===== config.mk =====
export PLATFORM = ihp-sg13g2
export DESIGN_NAME = phase_acc_gen_flat
export DESIGN_NICKNAME = d
export VERILOG_FILES = /design/src/rtl/awg_pkg.sv /design/src/rtl/phase_acc_gen_if.sv /design/src/rtl/phase_acc_gen.sv /design/src/flat_wrapper.sv
export SDC_FILE = /design/constraint.sdc
export NUM_CORES = 1
export LEC_CHECK = 0
export BUFFER_PORTS_ARGS = -buffer_cell sg13g2_buf_2
export CAP_MARGIN = 5
export CELL_PAD_IN_SITES_DETAIL_PLACEMENT = 1
export CELL_PAD_IN_SITES_GLOBAL_PLACEMENT = 1
export CORE_MARGIN = 25
export CORE_UTILIZATION = 47
export DETAILED_ROUTE_END_ITERATION = 6
export GPL_TIMING_DRIVEN = 0
export PLACE_DENSITY_LB_ADDON = 0.1
export SLEW_MARGIN = 20
export SYNTH_ARGS = -nofsm -noshare
export SYNTH_HDL_FRONTEND = slang
export SYNTH_SLANG_ARGS = --single-unit

===== constraint.sdc =====
create_clock -name clk -period 2.4 [get_ports clk]
set_input_delay 0.24 -clock clk [delete_from_list [all_inputs] [get_ports clk]]
set_output_delay 0.24 -clock clk [all_outputs]
set_load 0.005 [all_outputs]

===== src/rtl/awg_pkg.sv =====
// awg_pkg: shared AWG widths and the tuning-word helper used by phase_acc_gen and tri_gen
package awg_pkg;
    localparam int DAC_W   = 14;
    localparam int FREQ_W  = 12;
    localparam int PHASE_W = 8;
    localparam int AMP_W   = 8;
    function automatic logic [31:0] tuning_word(input logic [FREQ_W-1:0] freq, input int shift);
        return 32'(freq) << shift;
    endfunction
endpackage


===== src/rtl/phase_acc_gen_if.sv =====
// phase_acc_gen_if: control codes in (en, state_freq, state_phase), phase count out (cnt, wrap)
interface phase_acc_gen_if;
    import awg_pkg::*;
    logic               en;
    logic [FREQ_W-1:0]  state_freq;
    logic [PHASE_W-1:0] state_phase;
    logic [DAC_W-1:0]   cnt;
    logic               wrap;
    modport master (output en, state_freq, state_phase, input cnt, wrap);
    modport slave  (input en, state_freq, state_phase, output cnt, wrap);
endinterface


===== src/rtl/phase_acc_gen.sv =====
// phase_acc_gen: DDS phase accumulator; clk, rst (sync high), bus.slave: en/state_freq/state_phase in, cnt/wrap out
module phase_acc_gen
    import awg_pkg::*;
#(
    parameter int ACC_W      = 24,
    parameter int FREQ_SHIFT = 4
) (
    input  logic              clk,
    input  logic              rst,
    phase_acc_gen_if.slave    bus
);
    logic [ACC_W-1:0]   acc;
    logic [ACC_W-1:0]   inc;
    logic [ACC_W-1:0]   off;
    logic [ACC_W-1:0]   sum;
    logic [ACC_W:0]     nxt;
    logic [FREQ_W-1:0]  freq_act;
    logic [PHASE_W-1:0] phase_act;
    logic [DAC_W-1:0]   cnt_q;
    logic               carry_q;
    logic               wrap_q;
    assign inc = ACC_W'(tuning_word(freq_act, FREQ_SHIFT));
    assign off = {phase_act, {(ACC_W-PHASE_W){1'b0}}};
    assign nxt = {1'b0, acc} + {1'b0, inc};
    assign sum = acc + off;
    assign bus.cnt  = cnt_q;
    assign bus.wrap = wrap_q;
    // cnt shows the pre-increment acc one stage later, so the carry is delayed one
    // stage too: wrap lines up with the first post-wrap cnt value
    always_ff @(posedge clk) begin
        if (rst) begin
            acc       <= '0;
            freq_act  <= '0;
            phase_act <= '0;
            cnt_q     <= '0;
            carry_q   <= 1'b0;
            wrap_q    <= 1'b0;
        end else if (!bus.en) begin
            acc       <= '0;
            cnt_q     <= '0;
            carry_q   <= 1'b0;
            wrap_q    <= 1'b0;
            freq_act  <= bus.state_freq;
            phase_act <= bus.state_phase;
        end else begin
            acc     <= nxt[ACC_W-1:0];
            cnt_q   <= sum[ACC_W-1 -: DAC_W];
            carry_q <= nxt[ACC_W];
            wrap_q  <= carry_q;
            if (nxt[ACC_W]) begin
                freq_act  <= bus.state_freq;
                phase_act <= bus.state_phase;
            end
        end
    end
endmodule


===== src/flat_wrapper.sv =====
// flat-port wrapper written by rule: the top's interface ports become plain ports
module phase_acc_gen_flat import awg_pkg::*;
#(
    parameter int ACC_W      = 24,
    parameter int FREQ_SHIFT = 4
)
  (clk, rst, bus_en, bus_state_freq, bus_state_phase, bus_cnt, bus_wrap);
  phase_acc_gen_if bus_i ();
  input  logic clk;
  input  logic rst;
  input wire logic [$bits(bus_i.en)-1:0] bus_en;
  input wire logic [$bits(bus_i.state_freq)-1:0] bus_state_freq;
  input wire logic [$bits(bus_i.state_phase)-1:0] bus_state_phase;
  output wire logic [$bits(bus_i.cnt)-1:0] bus_cnt;
  output wire logic [$bits(bus_i.wrap)-1:0] bus_wrap;
  assign bus_i.en = bus_en;
  assign bus_i.state_freq = bus_state_freq;
  assign bus_i.state_phase = bus_state_phase;
  assign bus_cnt = bus_i.cnt;
  assign bus_wrap = bus_i.wrap;
  phase_acc_gen #(.ACC_W(ACC_W), .FREQ_SHIFT(FREQ_SHIFT)) u_core (.clk(clk), .rst(rst), .bus(bus_i));
endmodule

=== After elaboration in Yosys (flattened, before gate mapping) ===
Index checks and enable logic that the tools add are counted.

* $add $sub $neg: 2
* Equality and inequality tests: 1
* Muxes and demuxes: 4
* Bitwise operators: 1
* Reductions and logical operators: 1

{| class="wikitable"
|+ Operator list
! cell !! number
|-
| 24-bit by 16-bit adder with 25-bit output || 1
|-
| 24-bit adder || 1
|-
| 12-bit two-way mux || 2
|-
| 8-bit two-way mux || 2
|-
| 2-bit by 1-bit != test with 1-bit output (second input constant) || 1
|-
| 2-bit OR reduction || 1
|-
| 1-bit inverter || 1
|}

* Flip-flop bits (word level): 60
* Input bits: 23
* Output and inout port bits: 15
* Logic and storage cells: 15

=== Longest topological paths before layout ===
Gate-level depths: netlist of the first run.

* Depth in word-level cells: 3
* Mapped depth: 9
* Depth with buffers taken out: 8

=== Least setup slack after synthesis of the first run ===
OpenSTA, ideal clock, no wires.

* Path kind: reg2reg
* From: register u_core.freq_act[1]
* To: register u_core.freq_act[11]
* Library setup time: 122 ps
* Arrival time: 1,550 ps
* Required time: 2,278 ps
* Setup slack: 727 ps
* Stages on the path, launching flop included: 10
* Path buffers: 1
* Period minus slack after synthesis: 1,673 ps
* Cell sequence: dfrbpq_1 > a22oi_1 > o21ai_1 > a21oi_2 > a221oi_1 > a21oi_2 > o21ai_1 > buf_8 > mux2_1 > nor2b_1

* Cells in the longest elaborated chain, start to end: 2

{| class="wikitable"
|+ RTL lines
! element !! line !! text
|-
| start: declaration || phase_acc_gen.sv:17 || <nowiki>logic [FREQ_W-1:0] freq_act;</nowiki>
|-
| start signal: assignment || phase_acc_gen.sv:43 || <nowiki>freq_act <= bus.state_freq;</nowiki>
|-
| start signal: assignment || phase_acc_gen.sv:51 || <nowiki>freq_act <= bus.state_freq;</nowiki>
|-
| 24-bit by 16-bit adder with 25-bit output || phase_acc_gen.sv:24 || <nowiki>assign nxt = {1'b0, acc} + {1'b0, inc};</nowiki>
|-
| 2-bit by 1-bit != test with 1-bit output (no line) || -- ||
|}

Every way passes these cells.
A chain may end at the register's enable or synchronous reset.

=== Worst setup path after layout of the first run ===
* From: register u_core.freq_act[1]
* To: register u_core.freq_act[10]

Same word-level chain as after synthesis.

==> results of run 1 <==
[logic make-up (layout without fill, tap and decap cells)]
family                 after synthesis  after routing  share of synthesized area
AO/OA/AOI/OAI                       43             43                     0.0852
buffers and inverters               16             74                     0.0253
multiplexers                        19             19                     0.0661
AND/OR/NAND/NOR                    112            112                      0.182
XOR/XNOR                            42             42                      0.116
flip-flops                          56             56                      0.524
other                                1             56                    0.00139
[through the flow]
step / cells / hold WS, ns
detailed placement: 389 / 0.266
CTS: 398 / 0.168
finish: 402 / 0.180
floorplan: 344 / 0.244
global placement: 381 / 0.257
global route: 402 / 0.156
[worst paths after layout]
| check | endpoint | slack (ns) | startpoint | cells after the start |
|---|---|---|---|---|
| max | u_core.freq_act[10] | 0.24 | u_core.freq_act[1] | 13 |
| min | u_core.phase_act[4] | 0.18 | bus_state_phase[4] | 3 |
| max reg2reg | u_core.freq_act[10] | 0.24 | u_core.freq_act[1] | 13 |
| min reg2reg | u_core.bus.wrap | 0.27 | u_core.carry_q | 1 |
[registers in the layout, summed over array words and instances, names as in the netlist]
name and flops:
u_core.phase_act 8, u_core.bus.cnt 14, u_core.carry_q 1, u_core.acc 20, u_core.bus.wrap 1, u_core.freq_act 12
[worst max-delay path, cell delays in order, from the launching register on]
cell      delay, ns
dfrbpq_1       0.23
a22oi_1        0.11
o21ai_1        0.19
buf_2          0.14
a21oi_1        0.06
a221oi_1       0.17
a21oi_2        0.13
buf_1          0.18
o21ai_1        0.12
buf_2          0.13
buf_8          0.09
buf_1          0.23
mux2_1         0.22
nor2b_1        0.07
[synthesized netlist by cell type]
cell,count
a21o_1,2
a21oi_1,14
a21oi_2,2
a221oi_1,6
a22oi_1,3
and2_1,13
and3_1,1
and4_1,1
buf_1,5
buf_8,2
dfrbpq_1,56
inv_1,9
mux2_1,18
mux2_2,1
nand2_1,12
nand2b_1,1
nand3_1,3
nand4_1,1
nor2_1,39
nor2b_1,23
nor3_1,6
nor4_1,2
o21ai_1,16
or2_1,5
or2_2,1
or3_1,4
tiehi,1
xnor2_1,36
xor2_1,6
[routing by layer]
metal | wire length (um) | global-route usage | vias to the layer above
Metal1 | - | - | 1185
Metal4 | 255 | 0.00323 | 0
Metal5 | 0 | 0 | -
Metal3 | 3920 | 0.0813 | 29
Metal2 | 5500 | 0.151 | 891
[what timing repair did]
| item | 4_1_cts | 5_1_grt |
|---|---|---|
| resized for setup | 0 | 0 |
| endpoints found under the setup margin | 0 | 16 |
| setup buffers | 0 | 4 |
[layout by cell type (no fill, tap or decap), drive strengths merged]
| cell | netlist | routed |
|---|---|---|
| a21o | 2 | 2 |
| a21oi | 16 | 16 |
| a221oi | 6 | 6 |
| a22oi | 3 | 3 |
| and2 | 13 | 13 |
| and3 | 1 | 1 |
| and4 | 1 | 1 |
| buf | 7 | 65 |
| dfrbpq | 56 | 56 |
| inv | 9 | 9 |
| mux2 | 19 | 19 |
| nand2 | 12 | 12 |
| nand2b | 1 | 1 |
| nand3 | 3 | 3 |
| nand4 | 1 | 1 |
| nor2 | 39 | 39 |
| nor2b | 23 | 23 |
| nor3 | 6 | 6 |
| nor4 | 2 | 2 |
| o21ai | 16 | 16 |
| or2 | 6 | 6 |
| or3 | 4 | 4 |
| tiehi | 1 | 56 |
| xnor2 | 36 | 36 |
| xor2 | 6 | 6 |
[area by class of cell]
type	instances	share of cell area
multi-input cells	216	0.380
plain buffers	7	0.0135
repair buffers	49	0.0688
tie cells	56	0.0656
clock buffers	9	0.0211
inverters	9	0.00791
flip-flops and latches	56	0.443
[power groups by stage]
stage | Combinational [W] | Sequential, W | Clock, W
after floorplan | 0.0000891 | 0.00133 | 0
after global placement | 0.000115 | 0.00133 | 0
after detailed placement | 0.000123 | 0.00133 | 0
after CTS | 0.000124 | 0.00131 | 0.000344
after global routing | 0.000141 | 0.00132 | 0.000376
final | 0.000126 | 0.00131 | 0.000325
==> impl_metrics.csv, run 1 <==
group,metric,value,unit
run_status,status,"complete, no violations",
timing,final.setup.worst_slack,0.237,ns
drt,drt-total-wl,9680,um
drt,num_vias,2105,
clocking,clkLatencyLatePin,0.23,ns
synthesis,synthCells,289,
final_layout,drive_above_1_share,0.134,
clocking,cts_buffers,9,
timing,rsz0062_at_grt,"no",
die,start_util,0.488,
drt,drtIter0Drc,138,
timing,hold_viol,0,
global_route,grt_antenna_before_repair,0,
timing,period_needed,2.16,ns
synthesis,ys_warn_count,1,
global_route,grt_overflow,0,
synthesis,seq_area_frac_synth,0.524,
final_layout,post-route-util,0.578,
global_route,grt_pass1_wl,15200,um
timing,timing.final.crit_share,0.901,
drt,detail_route.first_pass.iterations,4,
power,p_int,0.00150,W
job,maxCapViolCount,0,
global_route,grt_pass1_vias,2306,
global_route,grt_max_degree,9,
power,leakage,274,nW
placed_design,gp_congestion,0.491,
timing,worst_pin_slew,0.350,ns
clocking,clkSinkCount,56,
clocking,cts_buffer_depth,2,
synthesis,synth.area.top_cells,"dfrbpq_1 52%, xnor2_1 10%, mux2_1 6.2%",
die,die_y,156,um
placed_design,post-place-ws,0.0321,ns
timing,fmax,462,MHz
power,power.share.sequential,0.744,
clocking,htreeDepth,3,
power,p_clk_frac,0.184,
final_layout,n_antenna_cell,0,
die,rows,27,
synthesis,syn_avg_cell_area,18.1,um2
power,switching_power,0.000266,W
drt,drc,0,
synthesis,ys_types,29,
timing,skew,0.00647,ns
clocking,clk_pin_slew,0.05,ns
die,die_area,24200,um2
final_layout,multiInputGateArea,2360,um2
power,swShare,0.151,
worst_setup_path,path_max_fanout,8,
power,power.density,285,nW/um2
synthesis,synth_top_area_frac,0.524,
final_layout,fillCellCount,704,
worst_setup_path,worstSetupStartpointType,"register",
clocking,root_buffer,"buf_4",
worst_setup_path,arrival,2.28,ns
placed_design,place_area,6030,um2
drt,vias_per_cell,5.24,
power,power.total,0.00177,W
placed_design,io_buffer_count,37,
die,fp.dieW,156,um
final_layout,final_area,6200,um2
timing,fin_setup_tns,0,ns
synthesis,syn_area,5240,um2
worst_setup_path,required,2.51,ns
timing,drv_slew,0,
power,peakVddDrop,3.30,mV
worst_setup_path,crit_type,"register to register",
die,ios,38,
final_layout,final_nets,427,
die,nWellTaps,0,
placed_design,place.detailed.hpwl,7570,um
clocking,cts_tree,"built",
global_route,grt.total_usage,0.0568,
synthesis,yosysTopAreaCell,"dfrbpq_1",
timing,relSlewSlack,0.860,
drt,wl_per_cell,24.1,um
power,comb_power_share,0.071,
die,core,10700,um2
worst_hold_path,hp-class,"input pin to register",
timing,drv_fanout,0,
worst_setup_path,endpoint_kind,"register",
final_layout,seq_area,2740,um2
clocking,postCtsHoldBufs,0,
final_layout,syn2layout_area_growth,18.2,%
drt,ant_nets,0,
synthesis,synth-seq-cells,56,
timing,finalSetupViolations,0,
No activity file was read; power rests on OpenSTA's default activity.
==> run 2: changes to the inputs <==
Settings changed: CORE_UTILIZATION 47 to 25.
==> run 2 against run 1 <==
Net effect: worst hold slack improved by 0.068 ns; utilization fell by 27 points; fmax rose by 3.4%; global-route usage fell by 2.0 points; clock skew fell by 0.0033 ns; critical endpoint is now u_core.freq_act[11]; routed wire length rose by 1.3%; clock power rose by 56%.
==> impl_metrics.csv, run 2 (synthesis gave the netlist of run 1 again) <==
group,metric,value,unit
timing,fin_hold_ws,0.248,ns
clocking,cts_tree,"built",
final_layout,drive_above_1_share,0.136,
global_route,grt_pass1_wl,15600,um
final_layout,syn2layout_area_growth,20.0,%
worst_setup_path,rrSetupSlack,0.31,ns
worst_setup_path,crit_type,"register to register",
die,start_util,0.260,
global_route,grt_overflow,0,
global_route,grt_antenna_before_repair,0,
power,power.total,0.00195,W
worst_setup_path,r2r_cells,12,
placed_design,place.detailed.hpwl,7580,um
timing,drv_slew,0,
clocking,clkLatencyLatePin,0.18,ns
die,nWellTaps,0,
clocking,root_buffer,"buf_8",
placed_design,io_buffer_count,37,
timing,relSlewSlack,0.847,
drt,drtIter0Drc,54,
die,rows,37,
worst_setup_path,worstSetupStartpointType,"register",
die,die_y,195,um
drt,detail_route.first_pass.iterations,4,
drt,num_vias,2061,
final_layout,largest_reg_flops,20,
drt,vias_per_cell,5.11,
clocking,clk_pin_slew,0.03,ns
die,ios,38,
final_layout,fillCellCount,1463,
power,power.density,310,nW/um2
final_layout,layout_common_cells,"56 x dfrbpq_1, 56 x tiehi, 40 x buf_2, 39 x nor2_1, 36 x xnor2_1",
worst_hold_path,hp-class,"input pin to register",
power,leakage,857,nW
worst_setup_path,critPathMaxStageDelay,0.23,ns
clocking,cts_buffer_depth,2,
drt,wl_metal2,4960,um
timing,period_needed,2.09,ns
final_layout,post-route-util,0.312,
drt,wl_metal4,84,um
drt,ant_nets,0,
worst_setup_path,timing.rr.start,"u_core.freq_act[1]",
clocking,clkSinkCount,56,
placed_design,post-place-ws,-0.0399,ns
die,fp.dieW,195,um
drt,drc,0,
drt,drt-total-wl,9800,um
job,maxCapViolCount,0,
timing,worst_pin_slew,0.383,ns
die,die_area,37900,um2
clocking,htreeDepth,3,
drt,wl_per_cell,24.3,um
final_layout,top_register,"u_core.acc",
timing,fmax,478,MHz
die,core,20100,um2
worst_setup_path,required,2.46,ns
timing,hold_viol,0,
final_layout,n_antenna_cell,0,
worst_setup_path,endpoint_kind,"register",
final_layout,final_nets,428,
worst_setup_path,worstReg2RegEnd,"u_core.freq_act[11]",
timing,timing.final.crit_share,0.872,
worst_setup_path,arrival,2.15,ns
timing,skew,0.00316,ns
worst_setup_path,path_max_fanout,8,
clocking,cts_buffers,9,
timing,final.setup.worst_slack,0.307,ns
worst_hold_path,min_to,"u_core.phase_act[4]",
worst_hold_path,hold_start,"bus_state_phase[4]",
timing,rsz0062_at_grt,"no",
worst_hold_path,holdPathStages,3,
worst_setup_path,timing.critical_path.cells,"a22oi_1 -> o21ai_1 -> buf_2 -> a21oi_2 -> a221oi_1 -> a21oi_2 -> buf_1 -> o21ai_1 -> buf_8 -> buf_1 -> mux2_1 -> nor2b_1",
final_layout,multiInputGateArea,2360,um2
run_status,status,"complete, no violations",
timing,finalSetupViolations,0,
placed_design,gp_congestion,0.466,
worst_setup_path,critPathSlowestCell,"buf_1",
global_route,grt_pass1_vias,2338,
global_route,grt.total_usage,0.0368,
global_route,grt_max_degree,9,
final_layout,seq_area,2740,um2
drt,wl_metal3,4760,um
power,peakVddDrop,4.30,mV
timing,drv_fanout,0,
[run 2: cell types whose count changed in the layout (fill, tap and decap cells not counted)]
| cell | change |
|---|---|
| buf_2 | +1 |
| buf_4 | -9 |
| buf_8 | +9 |
[run 2: worst max-delay path, delay by kind of cell, from the launching register on]
family	cells	cell delay, ns
mux	1	0.22
simple gates	1	0.08
flops	1	0.22
buf+inv	4	0.64
compound gates	6	0.83
[run 2: cell type report]
cell class | instances | share of cell area
Clock buffer | 9 | 0.0338
Inverter | 9 | 0.00779
Timing Repair Buffer | 50 | 0.0693
Buffer | 7 | 0.0133
Multi-Input combinational cell | 216 | 0.375
Tie cell | 56 | 0.0646
Sequential cell | 56 | 0.436
[run 2: timing repair]
action	4_1_cts	5_1_grt
setup buffers	0	5
pin swaps	0	2
endpoints found under the hold margin	0	0
gates resized for setup	1	0
hold buffers	0	0
setup endpoints to repair	8	16
[run 2: where the power goes]
group          total, W  internal (W)  switching [W]
logic          0.000124     0.0000680      0.0000555
clock network  0.000506      0.000276       0.000229
registers       0.00132       0.00130      0.0000214
[run 2: how the worst max path moves through the flow]
stage / from / to / slack, ns / depth (start not counted)
4_1_cts: u_core.freq_act[1] / u_core.phase_act[6] / 0.009 / 11
5_1_grt: u_core.freq_act[1] / u_core.phase_act[6] / 0.04 / 12
3_5_place_dp: u_core.freq_act[1] / u_core.freq_act[6] / -0.04 / 11
3_3_place_gp: u_core.freq_act[1] / u_core.freq_act[0] / 0.33 / 9
6_report: u_core.freq_act[1] / u_core.freq_act[11] / 0.31 / 12
2_1_floorplan: u_core.freq_act[1] / u_core.freq_act[11] / 0.73 / 9
[run 2: metrics by stage]
step                      instance area, um2  instances  TNS (ns)
after detailed placement                6030        389    -0.151
after CTS                               6250        398         0
after global routing                    6290        403         0
after floorplan                         5640        344         0
after global placement                  5970        381         0
final                                   6290        403         0
[run 2: metal layers]
layer   part of all wire  global-route usage
Metal2              0.51              0.0851
Metal3              0.49              0.0640
Metal4            0.0086                   0
Metal5                 0                   0
==> run 3: changes to the inputs <==
Settings changed: RECOVER_POWER set to 100.
==> run 3 against run 2 <==
Net effect: worst hold slack better by 0.0063 ns; highest routed layer unchanged; setup slack worse by 0.0088 ns; fmax down 0.42%; critical endpoint is now u_core.freq_act[6]; largest cell class unchanged; register-to-register slack about the same.
==> impl_metrics.csv, run 3 (synthesis gave the netlist of run 1 again) <==
group,metric,value,unit
global_route,grt_max_degree,9,
clocking,clk_pin_slew,0.03,ns
timing,fin_hold_ws,0.254,ns
power,p_clk_frac,0.260,
clocking,clkLatencyLatePin,0.18,ns
timing,hold_viol,0,
worst_setup_path,worstSetupStartpointType,"register",
die,rows,37,
timing,timing.final.crit_share,0.876,
global_route,grt.total_usage,0.0368,
die,die_area,37900,um2
clocking,clkSinkCount,56,
die,die_y,195,um
placed_design,place.detailed.hpwl,7580,um
final_layout,drive_above_1_share,0.0918,
die,fp.dieW,195,um
worst_setup_path,endpoint_kind,"register",
die,ios,38,
drt,ant_nets,0,
timing,finalSetupViolations,0,
drt,vias_per_cell,5.07,
power,p_int,0.00164,W
drt,wl_per_cell,24.3,um
power,switching_power,0.000306,W
power,power.share.sequential,0.677,
clocking,cts_tree,"built",
drt,detail_route.first_pass.iterations,4,
worst_setup_path,arrival,2.16,ns
run_status,status,"complete, no violations",
global_route,grt_pass1_wl,15600,um
die,nWellTaps,0,
job,maxCapViolCount,0,
worst_setup_path,path_max_fanout,8,
final_layout,n_antenna_cell,0,
worst_setup_path,r2r_cells,13,
clocking,htreeDepth,3,
die,core,20100,um2
timing,rsz0062_at_grt,"no",
global_route,grt_overflow,0,
power,power.density,312,nW/um2
clocking,root_buffer,"buf_8",
worst_setup_path,crit_type,"register to register",
final_layout,top_register,"u_core.acc",
drt,drtIter0Drc,67,
timing,period_needed,2.10,ns
timing,skew,0.00316,ns
global_route,grt_antenna_before_repair,0,
final_layout,layout_common_cells,"56 x dfrbpq_1, 56 x tiehi, 39 x nor2_1, 36 x xnor2_1, 33 x buf_1",
power,leakage,857,nW
drt,drc,0,
drt,drt-total-wl,9790,um
timing,fmax,476,MHz
placed_design,gp_congestion,0.466,
worst_setup_path,required,2.45,ns
timing,drv_fanout,0,
clocking,cts_buffer_depth,2,
clocking,postCtsHoldBufs,0,
final_layout,final_nets,428,
timing,relSlewSlack,0.847,
power,peakVddDrop,4.29,mV
drt,num_vias,2042,
placed_design,io_buffer_count,37,
final_layout,syn2layout_area_growth,19.4,%
power,comb_power_share,0.063,
power,power.total,0.00195,W
die,start_util,0.260,
clocking,cts_buffers,9,
global_route,grt_pass1_vias,2338,
power,swShare,0.157,
worst_hold_path,hp-class,"input pin to register",
timing,drv_slew,0,
final_layout,largest_reg_flops,20,
timing,worst_pin_slew,0.383,ns
worst_hold_path,holdPathStages,3,
run 3: what timing repair did:
action                                  CTS  global route
resized for setup                         1             0
endpoints found under the setup margin    8            16
setup buffers                             0             5
pin swaps                                 0             2
run 3: area by class of cell:
class | instances | area [um2]
plain buffers | 7 | 83.5
clock buffers | 9 | 212
fillers | 1464 | 13900
inverters | 9 | 49.0
multi-input cells | 216 | 2360
flip-flops and latches | 56 | 2740
tie cells | 56 | 406
repair buffers | 50 | 403
run 3: path summary, 6_finish.rpt:
kind / start / endpoint / slack [ns]
setup / recovery: u_core.freq_act[1] / u_core.freq_act[6] / 0.30
hold / removal: bus_state_phase[4] / u_core.phase_act[4] / 0.25
setup reg to reg: u_core.freq_act[1] / u_core.freq_act[6] / 0.30
hold reg to reg: u_core.carry_q / u_core.bus.wrap / 0.26
run 3: through the flow:
| step | util | cells | instance area, um2 | TNS (ns) | setup slack (ns) |
|---|---|---|---|---|---|
| floorplan | - | 344 | 5640 | 0 | 0.727 |
| global placement | 0.297 | 381 | 5970 | 0 | 0.334 |
| detailed placement | 0.300 | 389 | 6030 | -0.151 | -0.0399 |
| CTS | 0.310 | 398 | 6250 | 0 | 0.00909 |
| global route | 0.311 | 403 | 6250 | 0 | 0.0391 |
| finish | 0.311 | 403 | 6250 | 0 | 0.298 |
run 3: critical path, stage by stage (launching register included):
cell and delay (ns):
dfrbpq_1 0.22, a22oi_1 0.11, o21ai_1 0.11, buf_2 0.12
a21oi_2 0.08, a221oi_1 0.22, a21oi_2 0.12, buf_1 0.16
o21ai_1 0.19, buf_1 0.14, buf_8 0.08, buf_2 0.16
mux2_1 0.20, nor2b_1 0.08
run 3: power groups by stage:
stage | registers (W) | logic, W | clock network, W
2_1_floorplan | 0.00133 | 0.0000891 | 0
4_1_cts | 0.00132 | 0.000126 | 0.000532
3_3_place_gp | 0.00133 | 0.000120 | 0
6_report | 0.00132 | 0.000122 | 0.000506
3_5_place_dp | 0.00133 | 0.000125 | 0
5_1_grt | 0.00132 | 0.000140 | 0.000566
run 3: layer usage:
layer,wire [um],vias up,GRT usage,part of all wire
Metal1,-,1188,-,-
Metal2,5040,852,0.0851,0.51
Metal3,4740,2,0.0640,0.48
Metal4,12,0,0,0.0012
Metal5,0,-,0,0
